## config.mk

```make
export PLATFORM = ihp-sg13g2
export DESIGN_NAME = dac_iq_frame_ctrl
export DESIGN_NICKNAME = d
export VERILOG_FILES = /design/src/rtl/dac_iq_frame_ctrl.sv
export SDC_FILE = /design/constraint.sdc
export NUM_CORES = 1
export LEC_CHECK = 0
export CORE_MARGIN = 20
export CORE_UTILIZATION = 25
export CTS_CLUSTER_DIAMETER = 50
export DETAILED_ROUTE_END_ITERATION = 12
export DONT_BUFFER_PORTS = 1
export SETUP_SLACK_MARGIN = 0.05
export SLEW_MARGIN = 20
export SYNTH_ARGS = -nofsm -noshare
export SYNTH_HDL_FRONTEND = slang
export SYNTH_SLANG_ARGS = --single-unit
```

## constraint.sdc

```tcl
create_clock -name sys_clk -period 4.5 [get_ports sys_clk]
set_input_delay 0.45 -clock sys_clk [delete_from_list [all_inputs] [get_ports sys_clk]]
set_output_delay 0.45 -clock sys_clk [all_outputs]
set_load 0.03 [all_outputs]
```

## src/rtl/dac_iq_frame_ctrl.sv

```systemverilog
// Sequencer for one dual-channel DAC port: buffers I/Q pairs, runs power-up/enable,
// and interleaves I then Q onto the shared data bus with a matching DCLKIO select.
//   state   | meaning
//   S_OFF   | powered down, bus parked at MID, FIFO flushed on entry
//   S_PWRUP | PWRDN released, outputs disabled, power-up timer running
//   S_RUN   | outputs enabled, one I/Q pair emitted per frame
//   S_STOP  | one trailing MID frame before returning to OFF
module dac_iq_frame_ctrl #(
    parameter int DATA_W       = 10,
    parameter int FIFO_DEPTH   = 16,
    parameter int PH_DIV       = 2,
    parameter int PWRUP_CYCLES = 1000
) (
    input  logic                          sys_clk,
    input  logic                          sys_rst,
    input  logic                          ctrl_enable,
    input  logic                          ctrl_format,
    input  logic                          wr_valid,
    input  logic [DATA_W-1:0]             wr_i,
    input  logic [DATA_W-1:0]             wr_q,
    output logic                          wr_ready,
    output logic [$clog2(FIFO_DEPTH):0]   fifo_level,
    output logic                          underflow,
    output logic                          busy,
    output logic [DATA_W-1:0]             dac_data,
    output logic                          dac_dclkio,
    output logic                          dac_pwrdn,
    output logic                          dac_openi,
    output logic                          dac_openq,
    output logic                          dac_format,
    output logic                          dac_pinmd,
    output logic                          dac_clkmd
);
    localparam int AW    = $clog2(FIFO_DEPTH);
    localparam int PH_W  = $clog2(2 * PH_DIV);
    localparam int CNT_W = $clog2(PWRUP_CYCLES + 1);

    localparam logic [PH_W-1:0]   PH_LAST  = PH_W'(2 * PH_DIV - 1);
    localparam logic [PH_W-1:0]   PH_HALF  = PH_W'(PH_DIV);
    localparam logic [CNT_W-1:0]  CNT_LOAD = CNT_W'(PWRUP_CYCLES - 1);
    localparam logic [AW:0]       LVL_FULL = (AW + 1)'(FIFO_DEPTH);
    localparam logic [DATA_W-1:0] MID_OB   = DATA_W'(1) << (DATA_W - 1);

    typedef enum logic [1:0] {S_OFF, S_PWRUP, S_RUN, S_STOP} state_t;

    state_t               state, state_nx;
    logic [CNT_W-1:0]     pwr_cnt;
    logic [PH_W-1:0]      ph, ph_nx;
    logic [AW:0]          wptr, rptr;
    logic [2*DATA_W-1:0]  mem [FIFO_DEPTH];

    logic [DATA_W-1:0]    hold_i, hold_q, hold_i_nx, hold_q_nx;
    logic [DATA_W-1:0]    data_nx, mid_nx, head_i, head_q;
    logic                 dclk_nx, pwrdn_nx, open_nx, fmt_nx, unf_nx, busy_nx;
    logic                 last_ph, pwr_done, frame_start;
    logic                 push, pop, fifo_empty, fifo_clr;

    assign dac_pinmd  = 1'b1;
    assign dac_clkmd  = 1'b0;

    assign fifo_level = wptr - rptr;
    assign wr_ready   = (fifo_level != LVL_FULL);
    assign fifo_empty = (wptr == rptr);
    assign head_i     = mem[rptr[AW-1:0]][2*DATA_W-1:DATA_W];
    assign head_q     = mem[rptr[AW-1:0]][DATA_W-1:0];

    assign last_ph  = (ph == PH_LAST);
    assign pwr_done = (pwr_cnt == '0);
    assign ph_nx    = ((state == S_RUN || state == S_STOP) && !last_ph) ? ph + PH_W'(1) : '0;

    // A frame starts on RUN entry and on every in-RUN wrap; only then is the FIFO popped.
    assign frame_start = (state_nx == S_RUN) && (ph_nx == '0);
    assign push        = wr_valid & wr_ready;
    assign pop         = frame_start & ~fifo_empty;
    assign fifo_clr    = (state_nx == S_OFF) && (state != S_OFF);

    always_ff @(posedge sys_clk or negedge sys_rst) begin
        if (!sys_rst) state <= S_OFF;
        else          state <= state_nx;
    end

    always_comb begin
        state_nx = state;
        case (state)
            S_OFF:   if (ctrl_enable) state_nx = S_PWRUP;
            S_PWRUP: begin
                if (!ctrl_enable)  state_nx = S_OFF;
                else if (pwr_done) state_nx = S_RUN;
            end
            S_RUN:   if (last_ph && !ctrl_enable) state_nx = S_STOP;
            S_STOP:  if (last_ph) state_nx = S_OFF;
            default: state_nx = S_OFF;
        endcase
    end

    always_comb begin
        fmt_nx    = (state == S_OFF && state_nx == S_PWRUP) ? ctrl_format : dac_format;
        mid_nx    = fmt_nx ? '0 : MID_OB;
        unf_nx    = (state == S_OFF && state_nx == S_PWRUP) ? 1'b0 : underflow;
        hold_i_nx = hold_i;
        hold_q_nx = hold_q;
        data_nx   = mid_nx;
        dclk_nx   = 1'b0;
        pwrdn_nx  = 1'b1;
        open_nx   = 1'b0;
        busy_nx   = (state_nx != S_OFF);
        case (state_nx)
            S_PWRUP: pwrdn_nx = 1'b0;
            S_RUN: begin
                pwrdn_nx = 1'b0;
                open_nx  = 1'b1;
                if (frame_start) begin
                    if (pop) begin
                        hold_i_nx = head_i;
                        hold_q_nx = head_q;
                        data_nx   = head_i;
                    end else begin
                        hold_i_nx = mid_nx;
                        hold_q_nx = mid_nx;
                        unf_nx    = 1'b1;
                    end
                end else begin
                    dclk_nx = (ph_nx >= PH_HALF);
                    data_nx = dclk_nx ? hold_q : hold_i;
                end
            end
            S_STOP: begin
                pwrdn_nx = 1'b0;
                open_nx  = 1'b1;
                dclk_nx  = (ph_nx >= PH_HALF);
            end
            default: ;
        endcase
    end

    always_ff @(posedge sys_clk or negedge sys_rst) begin
        if (!sys_rst) begin
            pwr_cnt <= '0;
            ph      <= '0;
        end else begin
            ph <= ph_nx;
            if (state == S_OFF && state_nx == S_PWRUP) pwr_cnt <= CNT_LOAD;
            else if (state == S_PWRUP && !pwr_done)    pwr_cnt <= pwr_cnt - CNT_W'(1);
        end
    end

    // Flush on OFF entry wins over a same-edge write.
    always_ff @(posedge sys_clk or negedge sys_rst) begin
        if (!sys_rst) begin
            wptr <= '0;
            rptr <= '0;
        end else if (fifo_clr) begin
            wptr <= '0;
            rptr <= '0;
        end else begin
            if (push) wptr <= wptr + (AW + 1)'(1);
            if (pop)  rptr <= rptr + (AW + 1)'(1);
        end
    end

    always_ff @(posedge sys_clk) begin
        if (push && !fifo_clr) mem[wptr[AW-1:0]] <= {wr_i, wr_q};
    end

    always_ff @(posedge sys_clk or negedge sys_rst) begin
        if (!sys_rst) begin
            dac_data   <= '0;
            dac_dclkio <= 1'b0;
            dac_pwrdn  <= 1'b1;
            dac_openi  <= 1'b0;
            dac_openq  <= 1'b0;
            dac_format <= 1'b0;
            underflow  <= 1'b0;
            busy       <= 1'b0;
            hold_i     <= '0;
            hold_q     <= '0;
        end else begin
            dac_data   <= data_nx;
            dac_dclkio <= dclk_nx;
            dac_pwrdn  <= pwrdn_nx;
            dac_openi  <= open_nx;
            dac_openq  <= open_nx;
            dac_format <= fmt_nx;
            underflow  <= unf_nx;
            busy       <= busy_nx;
            hold_i     <= hold_i_nx;
            hold_q     <= hold_q_nx;
        end
    end

endmodule
```

==> impl_metrics.prom, run 1 <==
# TYPE chip_impl_metric gauge
chip_impl_info{name="status",value="finished with violations"} 1
chip_impl_info{name="failed_checks",value="fanout limit"} 1
chip_impl_metric{name="cts_num_sinks",unit=""} 378
chip_impl_metric{name="rows",unit=""} 93
chip_impl_info{name="critical_path.startpoint",value="rptr[0]"} 1
chip_impl_info{name="hold_path_class",value="in -> async"} 1
chip_impl_info{name="worst-setup-path-type",value="reg -> reg"} 1
chip_impl_metric{name="worst_skew_pair.late_latency",unit="ns"} 0.32
chip_impl_metric{name="number_of_well_taps",unit=""} 0
chip_impl_metric{name="chipHeight",unit="um"} 396.5
chip_impl_metric{name="total_leakage_power",unit="nW"} 5750
chip_impl_info{name="critPathMostFrequentCell",value="buf_1"} 1
chip_impl_metric{name="fin_crit_sh",unit=""} 0.5948
chip_impl_metric{name="grt_first_pass_wirelength",unit="um"} 87540
chip_impl_info{name="most_common_cell_after_layout_fill_and_taps_aside",value="dfrbpq_1"} 1
chip_impl_metric{name="die-width",unit="um"} 396.5
chip_impl_metric{name="cts.repair_timing.setup_buffer_count",unit=""} 0
chip_impl_metric{name="routed-wl-metal4",unit="um"} 704
chip_impl_metric{name="area.growth.synth_to_final",unit="%"} 18.84
chip_impl_metric{name="timing.final.setup_violations",unit=""} 0
chip_impl_metric{name="holdBufCountCts",unit=""} 0
chip_impl_metric{name="ir_drop",unit="mV"} 3.399
chip_impl_metric{name="synthesis.instances",unit=""} 1197
chip_impl_metric{name="drv_slew",unit=""} 0
chip_impl_info{name="timing.critical_path.max_delay_family",value="simple AND/OR/NAND/NOR gates"} 1
chip_impl_metric{name="port_buffers",unit=""} 0
chip_impl_info{name="worst_path_cell_chain",value="xor2_1, nor4_1, buf_1, a221oi_1, nand2_1, buf_1, mux2_1"} 1
chip_impl_metric{name="antenna_found_initial",unit=""} 0
chip_impl_metric{name="stdcell_area",unit="mm^2"} 0.03775
chip_impl_metric{name="fp.coreArea",unit="mm^2"} 0.1252
chip_impl_metric{name="floorplan.initialDensity",unit=""} 0.2537
chip_impl_metric{name="yosysWarningCount",unit=""} 1
chip_impl_metric{name="finalCriticalPeriod",unit="ns"} 2.677
chip_impl_metric{name="detail_route.first_pass.iterations",unit=""} 4
chip_impl_metric{name="grt_start_max_net_pins",unit=""} 59
chip_impl_metric{name="design.die.area",unit="mm^2"} 0.1572
chip_impl_metric{name="worst-endpoint-arrival",unit="ns"} 2.87
chip_impl_metric{name="final_antenna_net_count",unit=""} 0
chip_impl_metric{name="tightestPinTransition",unit="ns"} 0.5788
chip_impl_metric{name="max-slew-margin-rel",unit=""} 0.7691
chip_impl_metric{name="timing.hold.ws",unit="ns"} 0.2525
chip_impl_metric{name="cell_area_after_technology_mapping",unit="mm^2"} 0.03177
chip_impl_metric{name="detail_route.wl_per_cell",unit="um"} 37.20
chip_impl_metric{name="post-dp-hpwl",unit="um"} 42950
chip_impl_metric{name="first_iteration_detailed_routing_drc_count",unit=""} 449
chip_impl_metric{name="cts_resized",unit=""} 0
chip_impl_info{name="grt_setup_unrepaired",value="false"} 1
chip_impl_metric{name="final_net_count",unit=""} 1578
chip_impl_metric{name="via_count_of_the_first_global_routing_pass",unit=""} 10870
chip_impl_metric{name="timing.clock.skew",unit="ns"} 0.008604
chip_impl_metric{name="critical_path_peak_fanout",unit=""} 8
chip_impl_metric{name="drive_gt1_frac",unit=""} 0.06810
chip_impl_metric{name="placedCellCount",unit=""} 1473
chip_impl_metric{name="max_stage_delay",unit="ns"} 0.53
chip_impl_metric{name="cts_made_buffers",unit=""} 78
chip_impl_metric{name="detailroute.wirelength.metal3",unit="um"} 27050
chip_impl_metric{name="drt_drc_violations_left",unit=""} 0
chip_impl_info{name="critical_path.startpoint_type",value="flop"} 1
chip_impl_metric{name="gp_routability_congestion",unit=""} 0.4746
chip_impl_metric{name="fanout_violations",unit=""} 1
chip_impl_metric{name="final-instance-count-excl-fill",unit=""} 1586
chip_impl_metric{name="insertedDiodeCount",unit=""} 0
chip_impl_info{name="worst_path_cell_with_the_longest_stage_delay",value="nand2_1"} 1
chip_impl_info{name="clockRootBuffer",value="buf_16"} 1
chip_impl_metric{name="cts_max_level",unit=""} 4
chip_impl_metric{name="route.final.wire_length",unit="um"} 59010
chip_impl_metric{name="wl_metal2",unit="um"} 31240
chip_impl_metric{name="hold_viol_final",unit=""} 0
chip_impl_metric{name="final.setup.tns",unit="ns"} 0
chip_impl_metric{name="yosysUniqueCellTypes",unit=""} 35
chip_impl_metric{name="critical_path.n_buffers_inverters",unit=""} 2
chip_impl_metric{name="placement_stage_cell_area",unit="mm^2"} 0.03363
chip_impl_info{name="critical_path.reg2reg.startpoint",value="rptr[0]"} 1
chip_impl_metric{name="synth_seq_area_share",unit=""} 0.5829
chip_impl_metric{name="via_per_inst",unit=""} 6.271
chip_impl_metric{name="max_freq",unit="MHz"} 373.6
chip_impl_info{name="cts_tree",value="built"} 1
chip_impl_metric{name="p_per_area",unit="mW/mm^2"} 340.0
chip_impl_metric{name="worst-endpoint-required",unit="ns"} 4.70
chip_impl_metric{name="maximum_clock_insertion_buffer_count",unit=""} 3
chip_impl_metric{name="clk_pin_slew_worst_paths",unit="ns"} 0.02
chip_impl_info{name="setup.worst_path.end_class",value="flop"} 1
chip_impl_metric{name="grtUsageTotal",unit=""} 0.04864
chip_impl_metric{name="cap_viol_max_count",unit=""} 0
chip_impl_metric{name="avgSynthCellArea",unit="um^2"} 26.54
chip_impl_metric{name="synth.ff_latch_count",unit=""} 378
chip_impl_metric{name="grt_overflow",unit=""} 0
chip_impl_metric{name="num_vias",unit=""} 9946
chip_impl_metric{name="ioPinCount",unit=""} 50
chip_impl_info{name="layout_common_cells",value="378 x dfrbpq_1, 323 x mux2_1, 321 x tiehi"} 1
## area by class of cell
type | count | area (um^2)
fillers | 7821 | 87450
flip-flops and latches | 378 | 18520
clock buffers | 89 | 3950
multi-input cells | 670 | 12060
clock inverters | 24 | 176.0
tie cells | 322 | 2337
inverters | 20 | 108.9
repair buffers | 83 | 602.4
## kinds of logic (layout without fill, tap and decap cells)
logic type | Yosys count | after routing | share of synthesized area
AND/OR/NAND/NOR | 151 | 151 | 0.04238
buffers and inverters | 147 | 216 | 0.03701
multiplexers | 423 | 423 | 0.3044
other | 2 | 322 | 0.0004569
AO/OA/AOI/OAI | 78 | 78 | 0.02461
flip-flops | 378 | 378 | 0.5829
XOR/XNOR | 18 | 18 | 0.008224
## path summary, 6_finish.rpt
| check | endpoint | slack (ns) | cells after the start |
|---|---|---|---|
| hold reg to reg | hold_i[2] | 0.30 | 2 |
| min in group sys_clk | dac_openq | 0.25 | 2 |
| setup reg to reg | mem[1][14] | 1.82 | 7 |
| max in group asynchronous | wptr[4] | 4.18 | 0 |
| setup / recovery | mem[1][14] | 1.82 | 7 |
| hold / removal | dac_pwrdn | 0.25 | 0 |
## routing by layer
layer,GRT usage,share of wire,up-vias
Metal5,0,0.00024,-
Metal4,0,0.012,2
Metal3,0.08054,0.46,135
Metal2,0.1175,0.53,4625
Metal1,-,-,5184
## per-stage QoR
step / total power [mW] / setup slack (ns) / utilization
after CTS: 12.88 / 1.804 / 0.3015
after global routing: 13.26 / 1.562 / 0.3015
after global placement: 8.754 / 1.860 / 0.2686
after detailed placement: 8.833 / 1.789 / 0.2686
final: 12.84 / 1.823 / 0.3015
after floorplan: 8.286 / 2.895 / -
## cells in the mapped netlist, drive strengths merged
cell / count / area share
or2: 3 / 0.00086
tielo: 1 / 0.00023
nand3: 27 / 0.0077
nand2b: 5 / 0.0014
nor4: 5 / 0.0021
dfrbpq: 378 / 0.58
nor2b: 14 / 0.0040
a221oi: 4 / 0.0018
and2: 16 / 0.0046
nand3b: 5 / 0.0020
o21ai: 34 / 0.0097
a21o: 12 / 0.0048
tiehi: 1 / 0.00023
buf: 127 / 0.034
xor2: 11 / 0.0050
nand4: 1 / 0.00034
or4: 3 / 0.0014
nor2: 19 / 0.0045
nor3: 9 / 0.0026
inv: 20 / 0.0034
and3: 2 / 0.00080
xnor2: 7 / 0.0032
mux4: 100 / 0.12
a22oi: 2 / 0.00068
nand2: 39 / 0.0090
mux2: 323 / 0.18
a21oi: 26 / 0.0076
or3: 3 / 0.0012
## registers in the layout, summed over array words and instances, names as in the netlist
| signal | flops |
|---|---|
| busy | 1 |
| dac_data | 10 |
| dac_dclkio | 1 |
| dac_format | 1 |
| dac_openq | 1 |
| dac_pwrdn | 1 |
| hold_i | 10 |
| hold_q | 10 |
| mem | 320 |
| ph | 1 |
| pwr_cnt | 10 |
| rptr | 5 |
| state | 1 |
| underflow | 1 |
| wptr | 5 |
## worst register-to-register path: cells and delay by family (launching register included)
family | cells | stage delay [ns]
and+or+nand+nor | 2 | 0.71
buffers and inverters | 2 | 0.55
xor gates and xnor gates | 1 | 0.48
DFF | 1 | 0.33
AOI/OAI and AO/OA | 1 | 0.30
muxes | 1 | 0.20
## report_power, final
part	total [mW]	switching, mW	internal [mW]
registers	6.82	0.506	6.32
clock network	4.04	1.21	2.83
logic	1.97	0.785	1.19
total	12.8	2.50	10.3
No activity file was read; power rests on OpenSTA's default activity.
==> run 2, diff against run 1 <==
--- a/config.mk
+++ b/config.mk
@@ -5,6 +5,7 @@
 export SDC_FILE = /design/constraint.sdc
 export NUM_CORES = 1
 export LEC_CHECK = 0
+export ABC_AREA = 1
 export CORE_MARGIN = 20
 export CORE_UTILIZATION = 25
 export CTS_CLUSTER_DIAMETER = 50
==> constraint.sdc (replaced) <==
create_clock -name sys_clk -period 2.15 [get_ports sys_clk]
set_input_delay 0.215 -clock sys_clk [delete_from_list [all_inputs] [get_ports sys_clk]]
set_output_delay 0.215 -clock sys_clk [all_outputs]
set_load 0.03 [all_outputs]
==> run 2 against run 1 <==
  * Hold slack worse by 0.16 ns
  * Final cell count is 87% higher
  * Maximum frequency is 37% higher
  * Critical endpoint is now hold_q[0]
  * Count of clock-buffer cells in the layout is 29 higher
  * Largest cell class unchanged
  * The run still ends with fanout limit unresolved
  * Combinational power is 61% higher
  * Sequential share of layout area is 7.6 points lower
  * Non-clock buffer count is 299 higher
  * Global-route usage is 1.7 points higher
  * Sequential cell count stayed put
  * First-iteration DRC count is 130% higher
  * Critical path depth is 4 higher
  * Die area is 12% higher
==> impl_metrics.prom, run 2 <==
# TYPE chip_impl_metric gauge
chip_impl_info{name="status",value="finished with violations"} 1
chip_impl_info{name="failed_checks",value="fanout limit"} 1
chip_impl_info{name="ys_dominant_reg_cell",value="dfrbpq_1"} 1
chip_impl_metric{name="post-dp-hpwl",unit="um"} 63310
chip_impl_metric{name="fin_crit_sh",unit=""} 0.9109
chip_impl_metric{name="hold_viol_final",unit=""} 0
chip_impl_metric{name="grtUsageTotal",unit=""} 0.06539
chip_impl_info{name="worst-setup-path-type",value="reg -> reg"} 1
chip_impl_metric{name="via_count_of_the_first_global_routing_pass",unit=""} 17450
chip_impl_metric{name="worst-endpoint-required",unit="ns"} 2.37
chip_impl_metric{name="insertedDiodeCount",unit=""} 0
chip_impl_metric{name="max_stage_delay",unit="ns"} 0.29
chip_impl_metric{name="final_net_count",unit=""} 2941
chip_impl_metric{name="die-width",unit="um"} 419.6
chip_impl_metric{name="cts_num_sinks",unit=""} 378
chip_impl_metric{name="cts_max_level",unit=""} 4
chip_impl_info{name="yosysTopAreaCell",value="dfrbpq_1"} 1
chip_impl_metric{name="netlist.area_leader.share",unit=""} 0.5141
chip_impl_metric{name="rows",unit=""} 99
chip_impl_info{name="r2r_end",value="hold_q[0]"} 1
chip_impl_metric{name="route.final.wire_length",unit="um"} 91130
chip_impl_info{name="critical_path.reg2reg.startpoint",value="rptr[0]"} 1
chip_impl_metric{name="drive_gt1_frac",unit=""} 0.1271
chip_impl_metric{name="synth.ff_latch_count",unit=""} 378
chip_impl_info{name="hold_path_class",value="in -> reg"} 1
chip_impl_info{name="netlist_top_cells_count",value="622 x nand2_1, 495 x nand3_1, 378 x dfrbpq_1, 149 x nand2b_1, 136 x nand2_2"} 1
chip_impl_metric{name="place_worst_setup_slack",unit="ns"} 0.1519
chip_impl_info{name="critPathMostFrequentCell",value="buf_1"} 1
chip_impl_info{name="layout_common_cells",value="622 x nand2_1, 495 x nand3_1, 377 x dfrbpq_1"} 1
chip_impl_info{name="grt_setup_unrepaired",value="false"} 1
chip_impl_info{name="worstSetupEndpoint",value="hold_q[0]"} 1
chip_impl_metric{name="max-slew-margin-rel",unit=""} 0.8013
chip_impl_info{name="critical_path.startpoint",value="rptr[0]"} 1
chip_impl_metric{name="final_antenna_net_count",unit=""} 0
chip_impl_metric{name="critical_path_peak_fanout",unit=""} 7
chip_impl_metric{name="fanout_violations",unit=""} 1
chip_impl_info{name="setup.worst_path.end_class",value="flop"} 1
chip_impl_metric{name="worst_skew_pair.late_latency",unit="ns"} 0.33
chip_impl_metric{name="drv_slew",unit=""} 0
chip_impl_metric{name="via_per_inst",unit=""} 5.868
chip_impl_metric{name="p_per_area",unit="mW/mm^2"} 578.6
chip_impl_metric{name="gp_routability_congestion",unit=""} 0.4741
chip_impl_metric{name="detail_route.first_pass.iterations",unit=""} 5
chip_impl_metric{name="floorplan.initialDensity",unit=""} 0.2539
chip_impl_metric{name="area.growth.synth_to_final",unit="%"} 23.88
chip_impl_metric{name="chipHeight",unit="um"} 419.6
chip_impl_metric{name="timing.final.setup_violations",unit=""} 0
chip_impl_info{name="worst_path_cell_with_the_longest_stage_delay",value="dfrbpq_1"} 1
chip_impl_metric{name="reg2reg_depth",unit=""} 11
chip_impl_metric{name="num_vias",unit=""} 17450
chip_impl_metric{name="cts_made_buffers",unit=""} 91
chip_impl_metric{name="timing.clock.skew",unit="ns"} 0.01012
chip_impl_metric{name="cell_area_after_technology_mapping",unit="mm^2"} 0.03602
chip_impl_metric{name="clk_pin_slew_worst_paths",unit="ns"} 0.02
chip_impl_metric{name="synth_seq_area_share",unit=""} 0.5141
chip_impl_metric{name="antenna_found_initial",unit=""} 0
chip_impl_metric{name="worst-endpoint-arrival",unit="ns"} 2.17
chip_impl_metric{name="final.setup.tns",unit="ns"} 0
chip_impl_metric{name="smallest_setup_slack_after_layout",unit="ns"} 0.1915
chip_impl_metric{name="cap_viol_max_count",unit=""} 0
chip_impl_metric{name="grt_overflow",unit=""} 0
chip_impl_metric{name="ir_drop",unit="mV"} 20.66
chip_impl_metric{name="timing.hold.ws",unit="ns"} 0.09385
chip_impl_metric{name="avgSynthCellArea",unit="um^2"} 15.35
chip_impl_metric{name="number_of_well_taps",unit=""} 0
chip_impl_metric{name="yosysWarningCount",unit=""} 1
chip_impl_metric{name="number_of_flip_flops_in_the_largest_register",unit=""} 320
chip_impl_info{name="synth.most_common_cell",value="nand2_1"} 1
chip_impl_metric{name="grt_first_pass_wirelength",unit="um"} 132100
chip_impl_metric{name="first_iteration_detailed_routing_drc_count",unit=""} 1052
chip_impl_info{name="critical_path.startpoint_type",value="flop"} 1
chip_impl_metric{name="grt_start_max_net_pins",unit=""} 31
chip_impl_metric{name="design.die.area",unit="mm^2"} 0.1761
chip_impl_metric{name="ioPinCount",unit=""} 50
chip_impl_metric{name="total_leakage_power",unit="nW"} 6333
chip_impl_info{name="most_common_cell_after_layout_fill_and_taps_aside",value="nand2_1"} 1
chip_impl_metric{name="port_buffers",unit=""} 0
chip_impl_info{name="worst_path_cell_chain",value="buf_1, buf_1, buf_1, buf_1, buf_2, nand2b_1, nand3_1, nand3_1, nand3_1, a21oi_1, a21o_1"} 1
chip_impl_info{name="clockRootBuffer",value="buf_16"} 1
chip_impl_metric{name="max_freq",unit="MHz"} 510.6
chip_impl_metric{name="r2r_slack",unit="ns"} 0.19
chip_impl_metric{name="fp.coreArea",unit="mm^2"} 0.1419
chip_impl_info{name="cts_tree",value="built"} 1
chip_impl_metric{name="synthesis.instances",unit=""} 2347
chip_impl_metric{name="drt_drc_violations_left",unit=""} 0
chip_impl_metric{name="yosysUniqueCellTypes",unit=""} 32
chip_impl_metric{name="maximum_clock_insertion_buffer_count",unit=""} 3
chip_impl_metric{name="finalCriticalPeriod",unit="ns"} 1.959
chip_impl_info{name="netlist_top_cells_area",value="dfrbpq_1 51%, nand2_1 13%, nand3_1 12%, nand2_2 4.1%, nand2b_1 3.8%"} 1
chip_impl_metric{name="detail_route.wl_per_cell",unit="um"} 30.65
chip_impl_metric{name="tightestPinTransition",unit="ns"} 0.4982
[run 2: cell count changes in the layout (fill, tap and decap cells not counted), moves of 46 or more]
cell,before,now
a21oi_1,25,90
nand3_1,27,495
nand2_2,1,136
dlygate4sd3_1,0,46
nand2b_1,5,149
mux2_1,323,1
mux4_1,100,0
buf_1,83,259
buf_2,0,55
nand2_1,38,622
[run 2: metrics by stage]
stage / utilization / total power [mW] / cells / cell area, um^2
2_1_floorplan: - / 14.31 / 2667 / 38350
3_3_place_gp: 0.2693 / 15.05 / 2734 / 38220
3_5_place_dp: 0.2694 / 15.12 / 2735 / 38230
4_1_cts: 0.3120 / 25.77 / 2931 / 44280
5_1_grt: 0.3145 / 26.60 / 2973 / 44630
6_report: 0.3145 / 25.82 / 2973 / 44630
[run 2: cells by family (layout without fill, tap and decap cells)]
family | count (synthesis) | count (layout) | synth area share
other cells | 2 | 322 | 0.0004030
flops | 378 | 378 | 0.5141
compound gates | 195 | 195 | 0.05295
buf+inv | 285 | 591 | 0.08145
xor+xnor | 10 | 10 | 0.004030
mux | 1 | 1 | 0.0005037
simple gates | 1476 | 1476 | 0.3466
[run 2: per-layer routing]
layer	wire length, um	global-route usage	vias to the layer above
Metal1	-	-	8862
Metal2	43680	0.1501	8080
Metal3	43600	0.1135	498
Metal4	3806	0.001180	7
Metal5	45	0	-
[run 2: worst min path at each step]
stage	depth (start not counted)	end	start	slack, ns
2_1_floorplan	2	mem[1][0]	mem[1][0]	0.26
3_3_place_gp	2	mem[4][15]	mem[4][15]	0.27
3_5_place_dp	1	ph[0]	ph[0]	0.27
4_1_cts	2	dac_format	ctrl_format	0.05
5_1_grt	2	dac_format	ctrl_format	0.06
6_report	2	dac_format	ctrl_format	0.09
[run 2: critical path, delay by kind of cell (launching register included)]
kind            cells  cell delay (ns)
simple gates        4             0.28
flops               1             0.29
compound gates      2             0.25
buf+inv             5             1.01
[run 2: timing repair]
item | 4_1_cts | 5_1_grt
endpoints found under the setup margin | 0 | 111
setup buffers | 0 | 3
gates resized for setup | 0 | 17
hold endpoints to repair | 275 | 0
hold buffers | 46 | 0
[run 2: cell type report]
type                    instances  area [um^2]
tie cells                     322         2337
flip-flops and latches        378        18520
fillers                      9373        97280
multi-input cells            1682        14560
clock inverters                32        230.4
repair buffers                382         3558
inverters                      59        353.8
clock buffers                 118         5069
[run 2: where the power goes]
part	total [mW]	switching, mW	internal (mW)
logic	3.18	1.92	1.25
clock network	10.5	2.95	7.58
registers	12.1	0.587	11.5
